The PDK used here is ASAP7 with modified .lib files: the timing, capacitance and power values were changed, while the .lef, .gds and wire RC files are unchanged. All results below are for the modified .lib, and differ from what the original PDK gives.

## src/rtl/param_data_memory_if.sv

```systemverilog
// Request/response bus for param_data_memory: valid/ready request channel,
// one-cycle registered response, and the clear-sweep control pair.
interface param_data_memory_if #(
    parameter int DATA_WIDTH = 8,
    parameter int ADDR_WIDTH = 8
);
    logic                  clear;
    logic                  req_valid;
    logic                  req_ready;
    logic                  req_write;
    logic [ADDR_WIDTH-1:0] req_addr;
    logic [DATA_WIDTH-1:0] req_wdata;
    logic                  rsp_valid;
    logic [DATA_WIDTH-1:0] rsp_rdata;
    logic                  rsp_err;
    logic                  clearing;

    // Requester side (datapath MEM stage)
    modport master (
        output clear, req_valid, req_write, req_addr, req_wdata,
        input  req_ready, rsp_valid, rsp_rdata, rsp_err, clearing
    );

    // Memory side
    modport slave (
        input  clear, req_valid, req_write, req_addr, req_wdata,
        output req_ready, rsp_valid, rsp_rdata, rsp_err, clearing
    );
endinterface

```

## src/rtl/param_data_memory.sv

```systemverilog
// Single-port synchronous data memory with a valid/ready request channel,
// a 1-cycle registered response, a hardware clear sweep (after reset and on
// demand) and out-of-range address error flagging.
module param_data_memory #(
    parameter int                    DATA_WIDTH  = 8,
    parameter int                    ADDR_WIDTH  = 8,
    parameter int                    DEPTH       = 2**ADDR_WIDTH,
    parameter logic [DATA_WIDTH-1:0] CLEAR_VALUE = '0
) (
    input logic                 clk,
    input logic                 rst,    // asynchronous, active-low
    param_data_memory_if.slave  bus
);

    localparam int                   CW        = (DEPTH > 1) ? $clog2(DEPTH) : 1;
    localparam logic [CW-1:0]        LAST_ADDR = CW'(DEPTH - 1);
    localparam logic [ADDR_WIDTH:0]  DEPTH_EXT = (ADDR_WIDTH + 1)'(DEPTH);

    typedef enum logic {
        ST_CLEAR = 1'b0,
        ST_IDLE  = 1'b1
    } state_t;

    state_t                state_q, state_d;
    logic [CW-1:0]         clr_addr_q, clr_addr_d;
    logic                  rsp_valid_q, rsp_valid_d;
    logic [DATA_WIDTH-1:0] rsp_rdata_q, rsp_rdata_d;
    logic                  rsp_err_q, rsp_err_d;

    logic [DATA_WIDTH-1:0] mem [DEPTH];

    logic                  accept;
    logic                  in_range;
    logic [CW-1:0]         req_idx;
    logic                  mem_we;
    logic [CW-1:0]         mem_waddr;
    logic [DATA_WIDTH-1:0] mem_wdata;

    // A clear request in the same cycle blocks any incoming request
    assign bus.req_ready = (state_q == ST_IDLE) && !bus.clear;
    assign bus.clearing  = (state_q == ST_CLEAR);
    assign accept        = bus.req_valid && bus.req_ready;
    assign in_range      = {1'b0, bus.req_addr} < DEPTH_EXT;
    assign req_idx       = bus.req_addr[CW-1:0];

    assign bus.rsp_valid = rsp_valid_q;
    assign bus.rsp_rdata = rsp_rdata_q;
    assign bus.rsp_err   = rsp_err_q;

    // Next-state, sweep counter, single write port mux and response data
    always_comb begin
        state_d     = state_q;
        clr_addr_d  = clr_addr_q;
        mem_we      = 1'b0;
        mem_waddr   = clr_addr_q;
        mem_wdata   = CLEAR_VALUE;
        rsp_valid_d = 1'b0;
        rsp_rdata_d = '0;
        rsp_err_d   = 1'b0;

        case (state_q)
            ST_CLEAR: begin
                // The sweep word is written even when a restart is requested
                mem_we = 1'b1;
                if (bus.clear) begin
                    clr_addr_d = '0;
                end else if (clr_addr_q == LAST_ADDR) begin
                    clr_addr_d = '0;
                    state_d    = ST_IDLE;
                end else begin
                    clr_addr_d = clr_addr_q + 1'b1;
                end
            end
            ST_IDLE: begin
                if (bus.clear) begin
                    state_d    = ST_CLEAR;
                    clr_addr_d = '0;
                end
            end
            default: begin
                state_d    = ST_CLEAR;
                clr_addr_d = '0;
            end
        endcase

        // accept is only possible in IDLE, so it never collides with the sweep write
        if (accept) begin
            rsp_valid_d = 1'b1;
            if (!in_range) begin
                rsp_err_d = 1'b1;
            end else if (bus.req_write) begin
                mem_we    = 1'b1;
                mem_waddr = req_idx;
                mem_wdata = bus.req_wdata;
            end else begin
                rsp_rdata_d = mem[req_idx];
            end
        end
    end

    // Control and response registers; reset restarts the sweep from address 0
    always_ff @(posedge clk or negedge rst) begin
        if (!rst) begin
            state_q     <= ST_CLEAR;
            clr_addr_q  <= '0;
            rsp_valid_q <= 1'b0;
            rsp_rdata_q <= '0;
            rsp_err_q   <= 1'b0;
        end else begin
            state_q     <= state_d;
            clr_addr_q  <= clr_addr_d;
            rsp_valid_q <= rsp_valid_d;
            rsp_rdata_q <= rsp_rdata_d;
            rsp_err_q   <= rsp_err_d;
        end
    end

    // Storage array; contents are initialised only by the clear sweep
    always_ff @(posedge clk) begin
        if (mem_we) begin
            mem[mem_waddr] <= mem_wdata;
        end
    end

endmodule

```

## src/flat_wrapper.sv

```systemverilog
// flat-port wrapper written by rule: the top's interface ports become plain ports
module param_data_memory_flat 
#(
    parameter int                    DATA_WIDTH  = 8,
    parameter int                    ADDR_WIDTH  = 8,
    parameter int                    DEPTH       = 2**ADDR_WIDTH,
    parameter logic [DATA_WIDTH-1:0] CLEAR_VALUE = '0
)
  (clk, rst, bus_clear, bus_req_valid, bus_req_write, bus_req_addr, bus_req_wdata, bus_req_ready, bus_rsp_valid, bus_rsp_rdata, bus_rsp_err, bus_clearing);
  param_data_memory_if #(.DATA_WIDTH(DATA_WIDTH), .ADDR_WIDTH(ADDR_WIDTH)) bus_i ();
  input logic clk;
  input logic rst;
  input wire logic [$bits(bus_i.clear)-1:0] bus_clear;
  input wire logic [$bits(bus_i.req_valid)-1:0] bus_req_valid;
  input wire logic [$bits(bus_i.req_write)-1:0] bus_req_write;
  input wire logic [$bits(bus_i.req_addr)-1:0] bus_req_addr;
  input wire logic [$bits(bus_i.req_wdata)-1:0] bus_req_wdata;
  output wire logic [$bits(bus_i.req_ready)-1:0] bus_req_ready;
  output wire logic [$bits(bus_i.rsp_valid)-1:0] bus_rsp_valid;
  output wire logic [$bits(bus_i.rsp_rdata)-1:0] bus_rsp_rdata;
  output wire logic [$bits(bus_i.rsp_err)-1:0] bus_rsp_err;
  output wire logic [$bits(bus_i.clearing)-1:0] bus_clearing;
  assign bus_i.clear = bus_clear;
  assign bus_i.req_valid = bus_req_valid;
  assign bus_i.req_write = bus_req_write;
  assign bus_i.req_addr = bus_req_addr;
  assign bus_i.req_wdata = bus_req_wdata;
  assign bus_req_ready = bus_i.req_ready;
  assign bus_rsp_valid = bus_i.rsp_valid;
  assign bus_rsp_rdata = bus_i.rsp_rdata;
  assign bus_rsp_err = bus_i.rsp_err;
  assign bus_clearing = bus_i.clearing;
  param_data_memory #(.DATA_WIDTH(DATA_WIDTH), .ADDR_WIDTH(ADDR_WIDTH), .DEPTH(DEPTH), .CLEAR_VALUE(CLEAR_VALUE)) u_core (.clk(clk), .rst(rst), .bus(bus_i));
endmodule
```

## config.mk

```make
export PLATFORM = asap7
export DESIGN_NAME = param_data_memory_flat
export DESIGN_NICKNAME = d
export VERILOG_FILES = /design/src/rtl/param_data_memory_if.sv /design/src/rtl/param_data_memory.sv /design/src/flat_wrapper.sv
export SDC_FILE = /design/constraint.sdc
export NUM_CORES = 2
export LEC_CHECK = 0
export ABC_AREA = 1
export CORE_MARGIN = 1.5
export CORE_UTILIZATION = 55
export CORNER = TC
export CTS_CLUSTER_DIAMETER = 40
export CTS_CLUSTER_SIZE = 8
export DETAILED_ROUTE_END_ITERATION = 8
export DONT_BUFFER_PORTS = 1
export PLACE_DENSITY_LB_ADDON = 0.08
export SLEW_MARGIN = 20
export SYNTH_ARGS = -nofsm -noshare
export SYNTH_HDL_FRONTEND = slang
export SYNTH_SLANG_ARGS = --single-unit
export TC_NLDM_LIB_FILES = /design/modified/asap7sc7p5t_AO_RVT_TT_nldm_211120.lib /design/modified/asap7sc7p5t_INVBUF_RVT_TT_nldm_220122.lib /design/modified/asap7sc7p5t_OA_RVT_TT_nldm_211120.lib /design/modified/asap7sc7p5t_SIMPLE_RVT_TT_nldm_211120.lib /design/modified/asap7sc7p5t_SEQ_RVT_TT_nldm_220123.lib
```

## constraint.sdc

```tcl
# times in ps, capacitances in fF
create_clock -name clk -period 650 [get_ports clk]
set_input_delay 97.5 -clock clk [delete_from_list [all_inputs] [get_ports clk]]
set_output_delay 97.5 -clock clk [all_outputs]
set_load 1 [all_outputs]
```

## asap7_excerpts/config.mk

```make
# Excerpt of asap7/config.mk
# The design's config.mk overrides what is set with ?=.
export DONT_USE_CELLS          = *x1p*_ASAP7* *xp*_ASAP7*
export DONT_USE_CELLS          += SDF* ICG*
export PLACE_DENSITY ?= 0.60
export MIN_ROUTING_LAYER       ?= M2
export MIN_CLK_ROUTING_LAYER   ?= M4
export MAX_ROUTING_LAYER       ?= M7
```

## asap7_excerpts/tech.lef

```lef
# Excerpt of asap7/lef/asap7_tech_1x_201209.lef
LAYER M1
  TYPE ROUTING ;
  DIRECTION VERTICAL ;
  PITCH 0.036 ;
  WIDTH 0.018 ;
END M1
LAYER M2
  TYPE ROUTING ;
  DIRECTION HORIZONTAL ;
  WIDTH 0.018 ;
  PITCH 0.045 0.036 ;
END M2
LAYER M3
  TYPE ROUTING ;
  DIRECTION VERTICAL ;
  PITCH 0.036 ;
  WIDTH 0.018 ;
END M3
LAYER M4
  TYPE ROUTING ;
  DIRECTION HORIZONTAL ;
  PITCH 0.048 ;
  WIDTH 0.024 ;
END M4
LAYER M5
  TYPE ROUTING ;
  DIRECTION VERTICAL ;
  PITCH 0.048 ;
  WIDTH 0.024 ;
END M5
LAYER M6
  TYPE ROUTING ;
  DIRECTION HORIZONTAL ;
  PITCH 0.064 ;
  WIDTH 0.032 ;
END M6
LAYER M7
  TYPE ROUTING ;
  DIRECTION VERTICAL ;
  PITCH 0.064 ;
  WIDTH 0.032 ;
  TYPE ROUTING ;
  DIRECTION VERTICAL ;
END M7
# Excerpt of asap7/lef/asap7sc7p5t_28_R_1x_220121a.lef
SITE asap7sc7p5t
  CLASS CORE ;
  SIZE 0.054 BY 0.270 ;
END asap7sc7p5t
```

## asap7_excerpts/setRC.tcl

```tcl
# Excerpt of asap7/setRC.tcl
# kohm/um and fF/um, for estimates until the routed wires are extracted.
set_layer_rc -layer M2 -resistance 4.62311E-02 -capacitance 1.84542E-01
set_layer_rc -layer M3 -resistance 3.63251E-02 -capacitance 1.53955E-01
set_layer_rc -layer M4 -resistance 2.03083E-02 -capacitance 1.89434E-01
set_layer_rc -layer M5 -resistance 1.93005E-02 -capacitance 1.71593E-01
set_layer_rc -layer M6 -resistance 1.18619E-02 -capacitance 1.76146E-01
set_layer_rc -layer M7 -resistance 1.25311E-02 -capacitance 1.47030E-01
set_wire_rc -signal -resistance 3.23151E-02 -capacitance 1.73323E-01
set_wire_rc -clock -resistance 5.13971E-02 -capacitance 1.44549E-01
```

## asap7_excerpts/modified/cells.lib

```liberty
/* Modified .lib (not the original ASAP7 values) */
/* An excerpt, not the whole library; the values are the modified ones that the flow read. Cells:
   for some kinds of gate, the type with the most instances after synthesis. It also covers part of
   the worst setup path after synthesis. Some of that path's arcs have their delay table, with only
   the index points near the path's slews and loads. Where several tables fit an arc's edges, the
   slowest sets its delay; tables that set no delay on this path are left out. The other tables are
   samples, cut to their first index points. All files have the units and conditions of the first.
   Everything else is left out. */
/* /design/modified/asap7sc7p5t_AO_RVT_TT_nldm_211120.lib (modified) */
library (asap7sc7p5t_AO_RVT_TT_nldm_211120) {
  delay_model : table_lookup;
  capacitive_load_unit (1,ff);
  leakage_power_unit : "1pW";
  time_unit : "1ps";
  voltage_unit : "1V";
  input_threshold_pct_fall : 50;
  input_threshold_pct_rise : 50;
  nom_voltage : 0.7;
  output_threshold_pct_fall : 50;
  output_threshold_pct_rise : 50;
  slew_lower_threshold_pct_fall : 10;
  slew_lower_threshold_pct_rise : 10;
  slew_upper_threshold_pct_fall : 90;
  slew_upper_threshold_pct_rise : 90;
  lu_table_template (delay_template_7x7_x1) {
    variable_1 : input_net_transition;
    variable_2 : total_output_net_capacitance;
  }
  power_lut_template (power_template_7x7_x1) {
    variable_1 : input_transition_time;
    variable_2 : total_output_net_capacitance;
  }
  cell (AOI21x1_ASAP7_75t_R) {
    area : 0.11664;
    leakage_power () {
      value : 91.4105;
    }
    pin (Y) {
      direction : output;
      function : "(!A1 * !B) + (!A2 * !B)";
      timing () {
        related_pin : "B";
        timing_sense : negative_unate;
        timing_type : combinational;
        when : "(A1 * !A2)";
        cell_rise (delay_template_7x7_x1) {
          index_1 ("10, 20");
          index_2 ("0.36, 0.72, 1.44, 2.88, 5.76");
          values ( \
            "12.7778, 14.5751, 18.2282, 25.3106, 39.2169", \
            "16.2156, 18.4519, 22.2246, 29.2258, 43.1777" \
          );
        }
      }
      internal_power () {
        related_pin : "B";
        when : "(!A1 * !A2)";
        rise_power (power_template_7x7_x1) {
          index_1 ("5, 10");
          index_2 ("0.36, 0.72");
          values ( \
            "0.205462, 0.208659", \
            "0.200809, 0.204785" \
          );
        }
      }
    }
    pin (A1) {
      direction : input;
      capacitance : 1.01239;
    }
    pin (A2) {
      direction : input;
      capacitance : 0.876593;
    }
    pin (B) {
      direction : input;
      capacitance : 1.03228;
    }
  }
}
/* /design/modified/asap7sc7p5t_INVBUF_RVT_TT_nldm_220122.lib (modified) */
library (asap7sc7p5t_INVBUF_RVT_TT_nldm_211120) {
  lu_table_template (delay_template_7x7_x1) {
    variable_1 : input_net_transition;
    variable_2 : total_output_net_capacitance;
  }
  cell (BUFx2_ASAP7_75t_R) {
    area : 0.0729;
    leakage_power () {
      value : 117.326;
    }
    pin (Y) {
      direction : output;
      function : "A";
    }
    pin (A) {
      direction : input;
      capacitance : 0.678534;
    }
  }
  cell (BUFx6f_ASAP7_75t_R) {
    area : 0.1458;
    pin (Y) {
      direction : output;
      function : "A";
      timing () {
        related_pin : "A";
        timing_sense : positive_unate;
        timing_type : combinational;
        cell_fall (delay_template_7x7_x1) {
          index_1 ("40, 80");
          index_2 ("11.52, 23.04, 46.08");
          values ( \
            "40.8712, 49.119, 64.7212", \
            "51.4531, 59.9146, 75.6204" \
          );
        }
      }
    }
    pin (A) {
      direction : input;
      capacitance : 1.52764;
    }
  }
  cell (INVx1_ASAP7_75t_R) {
    area : 0.04374;
    leakage_power () {
      value : 39.3923;
    }
    pin (Y) {
      direction : output;
      function : "!A";
    }
    pin (A) {
      direction : input;
      capacitance : 0.756312;
    }
  }
  cell (INVx2_ASAP7_75t_R) {
    area : 0.05832;
    pin (Y) {
      direction : output;
      function : "!A";
      timing () {
        related_pin : "A";
        timing_sense : negative_unate;
        timing_type : combinational;
        cell_fall (delay_template_7x7_x1) {
          index_1 ("40, 80");
          index_2 ("2.88, 5.76");
          values ( \
            "15.2017, 21.3237", \
            "20.1574, 28.7236" \
          );
        }
      }
    }
    pin (A) {
      direction : input;
      capacitance : 1.45523;
    }
  }
}
/* /design/modified/asap7sc7p5t_OA_RVT_TT_nldm_211120.lib (modified) */
library (asap7sc7p5t_OA_RVT_TT_nldm_211120) {
  lu_table_template (delay_template_7x7_x1) {
    variable_1 : input_net_transition;
    variable_2 : total_output_net_capacitance;
  }
  cell (OA21x2_ASAP7_75t_R) {
    area : 0.10206;
    leakage_power () {
      value : 154.705;
    }
    pin (Y) {
      direction : output;
      function : "(A1 * B) + (A2 * B)";
      timing () {
        related_pin : "A1";
        timing_sense : positive_unate;
        timing_type : combinational;
        cell_rise (delay_template_7x7_x1) {
          index_1 ("5, 10");
          index_2 ("1.44, 2.88, 5.76");
          values ( \
            "29.4489, 34.5978, 43.5345", \
            "31.5722, 36.7177, 45.6434" \
          );
        }
      }
    }
    pin (A1) {
      direction : input;
      capacitance : 0.599059;
    }
    pin (A2) {
      direction : input;
      capacitance : 0.631682;
    }
    pin (B) {
      direction : input;
      capacitance : 0.618466;
    }
  }
}
/* /design/modified/asap7sc7p5t_SIMPLE_RVT_TT_nldm_211120.lib (modified) */
library (asap7sc7p5t_SIMPLE_RVT_TT_nldm_211120) {
  lu_table_template (delay_template_7x7_x1) {
    variable_1 : input_net_transition;
    variable_2 : total_output_net_capacitance;
  }
  power_lut_template (power_template_7x7_x1) {
    variable_1 : input_transition_time;
    variable_2 : total_output_net_capacitance;
  }
  cell (AND3x1_ASAP7_75t_R) {
    area : 0.08748;
    leakage_power () {
      value : 93.7068;
    }
    pin (Y) {
      direction : output;
      function : "(A * B * C)";
      timing () {
        related_pin : "A";
        timing_sense : positive_unate;
        timing_type : combinational;
        cell_rise (delay_template_7x7_x1) {
          index_1 ("5, 10");
          index_2 ("0.72, 1.44, 2.88");
          values ( \
            "30.8835, 36.2167, 45.3374", \
            "32.7106, 38.1105, 47.1264" \
          );
        }
      }
    }
    pin (A) {
      direction : input;
      capacitance : 0.57796;
    }
    pin (B) {
      direction : input;
      capacitance : 0.541955;
    }
    pin (C) {
      direction : input;
      capacitance : 0.541244;
    }
  }
  cell (NAND2x2_ASAP7_75t_R) {
    area : 0.1458;
    leakage_power () {
      value : 102.184;
    }
    pin (Y) {
      direction : output;
      function : "(!A) + (!B)";
      timing () {
        related_pin : "B";
        timing_sense : negative_unate;
        timing_type : combinational;
        cell_fall (delay_template_7x7_x1) {
          index_1 ("40, 80");
          index_2 ("2.88, 5.76, 11.52, 23.04");
          values ( \
            "19.9676, 27.3055, 38.5254, 57.8693", \
            "25.2289, 35.253, 50.6878, 73.5877" \
          );
        }
      }
    }
    pin (A) {
      direction : input;
      capacitance : 2.32568;
    }
    pin (B) {
      direction : input;
      capacitance : 2.46782;
    }
  }
  cell (NOR2x1_ASAP7_75t_R) {
    area : 0.08748;
    leakage_power () {
      value : 40.2108;
    }
    pin (Y) {
      direction : output;
      function : "(!A * !B)";
      internal_power () {
        related_pin : "B";
        rise_power (power_template_7x7_x1) {
          index_1 ("5, 10, 20");
          index_2 ("0.72, 1.44, 2.88");
          values ( \
            "0.244047, 0.24883, 0.252266", \
            "0.23631, 0.243669, 0.245711", \
            "0.230997, 0.234919, 0.239276" \
          );
        }
      }
    }
    pin (A) {
      direction : input;
      capacitance : 0.921251;
    }
    pin (B) {
      direction : input;
      capacitance : 0.935806;
    }
  }
  cell (NOR2x2_ASAP7_75t_R) {
    area : 0.1458;
    pin (Y) {
      direction : output;
      function : "(!A * !B)";
      timing () {
        related_pin : "A";
        timing_sense : negative_unate;
        timing_type : combinational;
        cell_rise (delay_template_7x7_x1) {
          index_1 ("20, 40, 80");
          index_2 ("5.76, 11.52, 23.04");
          values ( \
            "19.193, 28.9356, 48.3043", \
            "23.3882, 33.5156, 52.8985", \
            "29.4585, 41.5371, 62.1863" \
          );
        }
      }
    }
    pin (A) {
      direction : input;
      capacitance : 1.77633;
    }
    pin (B) {
      direction : input;
      capacitance : 1.88676;
    }
  }
  cell (OR3x1_ASAP7_75t_R) {
    area : 0.08748;
    leakage_power () {
      value : 48.4054;
    }
    pin (Y) {
      direction : output;
      function : "(A) + (B) + (C)";
      timing () {
        related_pin : "A";
        timing_sense : positive_unate;
        timing_type : combinational;
        cell_rise (delay_template_7x7_x1) {
          index_1 ("5, 10, 20");
          index_2 ("0.72, 1.44, 2.88");
          values ( \
            "10.9099, 13.4193, 18.1882", \
            "12.2839, 14.7886, 19.565", \
            "14.6414, 17.1522, 21.9339" \
          );
        }
      }
    }
    pin (A) {
      direction : input;
      capacitance : 0.627;
    }
    pin (B) {
      direction : input;
      capacitance : 0.586246;
    }
    pin (C) {
      direction : input;
      capacitance : 0.586549;
    }
  }
  cell (TIEHIx1_ASAP7_75t_R) {
    area : 0.04374;
    leakage_power () {
      value : 0.499795;
    }
    pin (H) {
      direction : output;
      function : "1";
    }
  }
  cell (XOR2x2_ASAP7_75t_R) {
    area : 0.16038;
    leakage_power () {
      value : 212.973;
    }
    pin (Y) {
      direction : output;
      function : "(A * !B) + (!A * B)";
      timing () {
        related_pin : "A";
        timing_sense : positive_unate;
        timing_type : combinational;
        when : "!B";
        cell_rise (delay_template_7x7_x1) {
          index_1 ("5, 10");
          index_2 ("1.44, 2.88, 5.76");
          values ( \
            "24.4132, 28.5535, 35.6494", \
            "25.6916, 29.8292, 36.9249" \
          );
        }
      }
    }
    pin (A) {
      direction : input;
      capacitance : 1.17867;
    }
    pin (B) {
      direction : input;
      capacitance : 1.2442;
    }
  }
}
/* /design/modified/asap7sc7p5t_SEQ_RVT_TT_nldm_220123.lib (modified) */
library (asap7sc7p5t_SEQ_RVT_TT_nldm_220123) {
  lu_table_template (delay_template_7x7) {
    variable_1 : input_net_transition;
    variable_2 : total_output_net_capacitance;
  }
  power_lut_template (passive_power_template_7x1) {
    variable_1 : input_transition_time;
  }
  cell (DFFASRHQNx1_ASAP7_75t_R) {
    area : 0.37908;
    pin (QN) {
      direction : output;
      function : "IQN";
      timing () {
        related_pin : "CLK";
        timing_sense : non_unate;
        timing_type : rising_edge;
        cell_rise (delay_template_7x7) {
          index_1 ("5, 10");
          index_2 ("1.44, 2.88, 5.76, 11.52");
          values ( \
            "69.4613, 79.952, 97.3037, 127.166", \
            "71.5806, 82.0784, 99.4312, 129.294" \
          );
        }
      }
    }
    pin (CLK) {
      direction : input;
      capacitance : 0.587882;
    }
    pin (D) {
      direction : input;
      capacitance : 0.713332;
    }
    pin (RESETN) {
      direction : input;
      capacitance : 0.939533;
    }
    pin (SETN) {
      direction : input;
      capacitance : 1.3709;
    }
    ff (IQN,IQNN) {
      clear : "!SETN";
      clocked_on : "CLK";
      next_state : "!D";
      preset : "!RESETN";
    }
  }
  cell (DFFHQNx1_ASAP7_75t_R) {
    area : 0.2916;
    leakage_power () {
      value : 149.329;
    }
    pin (QN) {
      direction : output;
      function : "IQN";
    }
    pin (CLK) {
      direction : input;
      capacitance : 0.602915;
      internal_power () {
        when : "(!D * !QN)";
        fall_power (passive_power_template_7x1) {
          index_1 ("5, 10, 20");
          values ( \
            "0.745988, 0.741527, 0.733858" \
          );
        }
      }
    }
    pin (D) {
      direction : input;
      capacitance : 0.709704;
    }
    ff (IQN,IQNN) {
      clocked_on : "CLK";
      next_state : "!D";
    }
  }
}
```

(results with the modified .lib)
### The excerpt's cells in the synthesized netlist

Instances and area:

| library cell | number | area of all instances (um2) |
|---|---|---|
| NOR2x1 | 4282 | 374.589 |
| INVx1 | 2092 | 91.504 |
| AOI21x1 | 2062 | 240.512 |
| DFFHQNx1 | 2048 | 597.197 |
| BUFx2 | 712 | 51.905 |
| BUFx6f | 198 | 28.868 |
| NOR2x2 | 194 | 28.285 |
| NAND2x2 | 34 | 4.957 |
| DFFASRHQNx1 | 18 | 6.823 |
| OR3x1 | 8 | 0.700 |
| INVx2 | 6 | 0.350 |
| OA21x2 | 4 | 0.408 |
| AND3x1 | 4 | 0.350 |
| XOR2x2 | 3 | 0.481 |
| TIEHIx1 | 1 | 0.044 |
| other types (13) | 2044 | 326.140 |
| all cells | 13710 | 1753.114 |

### Worst setup path after synthesis, arc by arc

OpenSTA, ideal clock, no wires.

| start of the path | value |
|---|---|
| path kind | register to register |
| launch clock arrival | 0.0 ps |

Arcs:

| library cell | pins | edge in and out | input transition (ps) | output load (fF) | arc delay (ps) |
|---|---|---|---|---|---|
| DFFASRHQNx1 | CLK -> QN | rise -> rise | 0.0 | 4.58 | 88.1 |
| INVx3 | A -> Y | rise -> fall | 65.8 | 6.42 | 22.4 |
| NAND2x2 | A -> Y | fall -> rise | 25.5 | 4.21 | 27.3 |
| NOR2x2 | B -> Y | rise -> fall | 32.9 | 3.18 | 16.0 |
| NAND2x2 | B -> Y | fall -> rise | 16.7 | 8.48 | 31.7 |
| BUFx6f | A -> Y | rise -> rise | 51.5 | 9.00 | 38.6 |
| NOR2x1 | B -> Y | rise -> fall | 22.7 | 1.03 | 11.7 |
| AOI21x1 | B -> Y | fall -> rise | 20.0 | 5.06 | 39.8 |
| INVx2 | A -> Y | rise -> fall | 65.9 | 3.76 | 20.8 |
| NOR2x2 | B -> Y | fall -> rise | 23.5 | 9.86 | 26.7 |
| NAND2x2 | B -> Y | rise -> fall | 41.5 | 8.77 | 33.5 |
| BUFx6f | A -> Y | fall -> fall | 42.9 | 17.76 | 46.1 |
| NOR2x2 | A -> Y | fall -> rise | 31.2 | 7.14 | 23.9 |
| BUFx6f | A -> Y | rise -> rise | 32.2 | 9.01 | 33.7 |
| NOR2x1 | B -> Y | rise -> fall | 22.0 | 1.03 | 11.6 |
| AOI21x1 | B -> Y | fall -> rise | 11.9 | 0.71 | 15.3 |

| end of the path | value |
|---|---|
| arrival | 487.0 ps |
| required time | 624.7 ps |
| slack | 137.7 ps |

(results with the modified .lib)
==> results summary <==
The chip width came out at 59.46 um. Following the worst setup path forward leads to its endpoint at u_core.bus.rsp_rdata[0]$_DFF_PN0_. The mean instance size in the synthesized netlist came out at 0.1279 um^2. The checks that failed: setup timing. Summing all placed instances gives a cell area of 0.001726 mm^2. The share of final-layout standard cells stronger than drive strength 1 is 0.07165. The pre-CTS setup slack is -34.79 ps. Of the total power, the clock network draws 0.566. The total power divided by cell area came out at 7155 mW/mm^2. The sequential group share of total power is 0.377. VDD sags by at most 4.351 mV.

The accumulated negative setup slack is -95.90 ps. The TritonCTS buffer count is 296. Across all setup checks in the final design, the least slack found is -48.05 ps.

The dominant combinational cell family by area after synthesis is simple AND/OR/NAND/NOR gates. The number of placed instances, taps included, is 13,703. The M2 layer wirelength in the final routing is 15.64 mm.

The wire length reported by the detailed router is 38.39 mm. The number of H-tree levels is 5. The final HPWL from detailed placement came out at 24.61 mm. The synthesized netlist contains 28 unique library cells.

The length in cells of the worst reg-to-reg path came out at 11. The cell with the most instances on the worst path is NOR3x1. The number of global-route vias before repair is 96,470. The area growth from synthesis to layout is 6.711%.

The non-filler instance count after layout is 14,095. The utilization after layout is 0.5903. The fraction of power spent switching nets is 0.1973. The minimum period implied by the final worst setup slack is 698.0 ps. The repair_antennas step left the layout with diodes totalling 0. The area share of the largest cell type after synthesis came out at 0.3406. The detail route stage leaves a number of antenna-violating nets equal to 0. The clock transition at the register clock pins on the worst setup and hold paths after CTS came out at 15 ps. The reported net switching power came out at 0.002641 W. The kind of cell with the highest combined delay along the critical path is buffers and inverters. The internal portion of the total power is 0.01074 W. The first detailed-routing pass took 5 iterations.

The die boundary height came out at 59.46 um. In the routed design, unresolved DRC markers number 0. The Yosys warning count came out at 1. The post-CTS setup repair buffer count is 0. The total M4 wirelength after detailed routing came out at 3.486 mm. The class of the most critical setup path is in2reg. The worst slew margin relative to its limit came out at 0.08680. The combined buffer and inverter count along the critical path came out at 8. Synthesis inferred 2,066 register bits.

The number of setup violations in the final report came out at 4. The weighted congestion at the end of routability-driven global placement came out at 0.5737. The design area is 0.001871 mm^2. The fraction of the cycle the final worst path needs came out at 1.074. The standard-cell row count is 208.

Setup repair after global routing could not meet its margin everywhere. The signal arrival time at the worst endpoint came out at 847 ps. The latest clock arrival within the worst-skew pair came out at 169 ps.

In the global route stage, overall resource usage came out at 0.1275. The M4 track demand over resource came out at 0.03010. The initial utilization of the core area, before any placement, comes to 0.5532.

The worst register-to-register path ends at u_core.mem[174][0]$_DFFE_PP_. The adder-cell share of the synthesized area came out at 0. Of the total synthesized cell area, the portion taken by XOR and XNOR cells is 0.0002744. In this run the worst setup path begins at bus_req_addr[1].

The tool flagged a number of max-cap violations equal to 0. The floorplan step defined a die boundary enclosing 0.003535 mm^2. The final worst clock skew is 18.61 ps.

The reg-to-reg startpoint is u_core.state_q$_DFF_PN0_. Clock tree synthesis found a total of 2,066 sinks. The largest buffer count on any clock path came out at 4. The number of gates on the worst path with buffers counted is 16. The standard cell core area is 0.003169 mm^2.

The global routing stage identified its most utilized layer as M2. The I/O pin count is 33. In this run the static leakage power is 1043 nW. Detailed routing inserted a total of 106,760 vias. Setup slack on the worst reg-to-reg path comes out at -2 ps. The largest stage delay on the critical path is 100 ps. Wire segments on M3 add up to 18.45 mm in the final route. The final number of hold-violating endpoints is 0. The cell sitting at the root of the clock tree is a BUFx16f.

Of all cell types, the one taking the most synthesized area is DFFHQNx1. The tightest min-delay check is of the in2reg type. TritonCTS built the clock tree. The per-cell routed wire length came out at 2.724 um. In the synthesized netlist, the number of instances is 13,710. The M2 track utilization from global routing came out at 0.3116. STA classifies the critical path endpoint as a register. The DRC violation total after the first TritonRoute iteration is 1,224. The highest-delay cell along the critical path is BUFx24. The area share of and/or/nand/nor cells after synthesis came out at 0.4116. The share of the Yosys chip area taken by registers is 0.3445. Along the worst path, the maximum fanout reaches 86. Walking the worst path, the cells encountered are BUFx24, BUFx24, BUFx24, BUFx24, NOR3x1, NOR3x1, NOR3x1, NOR3x1, NOR3x1, BUFx2, NOR3x1, BUFx2, NOR3x1, BUFx2, NOR3x1, BUFx2. The layout net count is 13,459. The remaining global-route overflow is 0. The pin slew with the least headroom to its limit came out at 292.2 ps. The count of final max-slew check failures came out at 0. Entering global routing, the biggest net connects 127 pins. Yosys attributes the largest share of cell area to DFFHQNx1 (34%), NOR2x1 (21%), NOR3x1 (18%), AOI21x1 (14%), INVx1 (5.2%). The power share of the combinational group came out at 0.057.

The number of buffers added on ports came out at 0. Derived from the worst setup path, the maximum achievable clock frequency is 1433 MHz. The required time at the endpoint of the critical path is 798 ps. The run finished, with violations left. The worst setup path is launched from an input port. The netlist area before placement is 0.001753 mm^2. The first-pass GRT wire length came out at 56.63 mm. The share of the synthesized area in compound gates (AO/OA/AOI/OAI) came to 0.1405. For this run, global-route usage on M3 was measured as 0.2591.

After detailed routing, the number of vias per cell comes to 7.574.
-- how the worst min path moves through the flow --
| stage | endpoint | start | slack, ps | cells past startpoint |
|---|---|---|---|---|
| after floorplan | u_core.bus.rsp_rdata[0]$_DFF_PN0_ | rst | 71 | 0 |
| after global placement | u_core.mem[30][5]$_DFFE_PP_ | u_core.mem[30][5]$_DFFE_PP_ | 74 | 3 |
| after detailed placement | u_core.mem[88][4]$_DFFE_PP_ | u_core.mem[88][4]$_DFFE_PP_ | 74 | 3 |
| after CTS | u_core.bus.rsp_rdata[3]$_DFF_PN0_ | bus_req_addr[7] | 0.2 | 4 |
| after global routing | u_core.bus.rsp_rdata[3]$_DFF_PN0_ | bus_req_addr[7] | 15 | 4 |
| final | u_core.bus.rsp_rdata[3]$_DFF_PN0_ | bus_req_addr[3] | 25 | 6 |
-- layout by cell type, fill, tap and decap left out, types with 27 or more instances in the layout --
master,Yosys,routed
AOI211x1,27,27
AOI21x1,2062,2062
BUFx16f,0,34
BUFx2,712,57
BUFx24,0,302
BUFx3,10,167
BUFx6f,198,126
DFFHQNx1,2048,2048
INVx1,2092,2086
NAND2x2,34,34
NOR2x1,4282,4277
NOR2x2,194,199
NOR3x1,1943,1943
-- worst min-delay path: cells and delay by family --
| kind | cells | cell delay, ps |
|---|---|---|
| AND/OR/NAND/NOR | 6 | 98 |
-- power groups by stage --
stage,registers (W),clock network [W],logic (W)
floorplan,0.00520,0,0.000631
global placement,0.00520,0,0.000732
detailed placement,0.00520,0,0.000735
CTS,0.00505,0.00761,0.000749
global route,0.00505,0.00776,0.000789
finish,0.00505,0.00758,0.000758
-- through the flow --
| stage | hold slack (ps) | total power [W] |
|---|---|---|
| floorplan | 71.47 | 0.005827 |
| global placement | 74.05 | 0.005930 |
| detailed placement | 74.14 | 0.005934 |
| CTS | 0.2174 | 0.01341 |
| global route | 15.29 | 0.01360 |
| finish | 24.84 | 0.01339 |
-- cell families (layout without fill, tap and decap cells) --
logic type / count (synthesis) / count (layout)
DFF: 2066 / 2066
and+or+nand+nor: 6477 / 6477
AOI/OAI and AO/OA: 2098 / 2098
buffers and inverters: 3064 / 2806
xor gates and xnor gates: 3 / 3
other: 2 / 19
-- repair_timing --
item                                    4_1_cts  5_1_grt
gates resized for setup                       0        6
endpoints found under the hold margin       131        0
hold buffers                                 51        0
endpoints found under the setup margin        0      126
-- flip-flops by register name (all words and copies together) (netlist names) --
register,count
u_core.state_q,1
u_core.clr_addr_q,8
u_core.mem,2048
u_core.bus.rsp_rdata,8
u_core.bus.rsp_valid,1
-- final cells by class --
| cell class | count | area, um^2 |
|---|---|---|
| Clock buffer | 312 | 130.4 |
| Sequential cell | 2066 | 604.0 |
| Multi-Input combinational cell | 8578 | 968.7 |
| Tie cell | 19 | 0.8311 |
| Tap cell | 626 | 18.25 |
| Timing Repair Buffer | 378 | 50.43 |
| Clock inverter | 17 | 5.934 |
| Fill cell | 15901 | 1298 |
| Inverter | 2099 | 92.15 |
-- synthesized netlist by cell type --
cell type	n
AND2x2	2
AND2x4	2
AND3x1	4
AO21x1	1
AOI211x1	27
AOI21x1	2062
AOI22x1	3
BUFx12f	12
BUFx2	712
BUFx3	10
BUFx4f	33
BUFx6f	198
DFFASRHQNx1	18
DFFHQNx1	2048
INVx1	2092
INVx2	6
INVx3	1
NAND2x1	8
NAND2x2	34
NOR2x1	4282
NOR2x2	194
NOR3x1	1943
OA211x2	1
OA21x2	4
OR3x1	8
TIEHIx1	1
TIELOx1	1
XOR2x2	3
-- per-layer routing --
layer	part of all wire	up-vias
M7	0	-
M2	0.41	60040
M3	0.48	4535
M6	0	0
M5	0.021	2
M4	0.091	569
M1	-	41614
No activity file was read; power rests on OpenSTA's default activity.
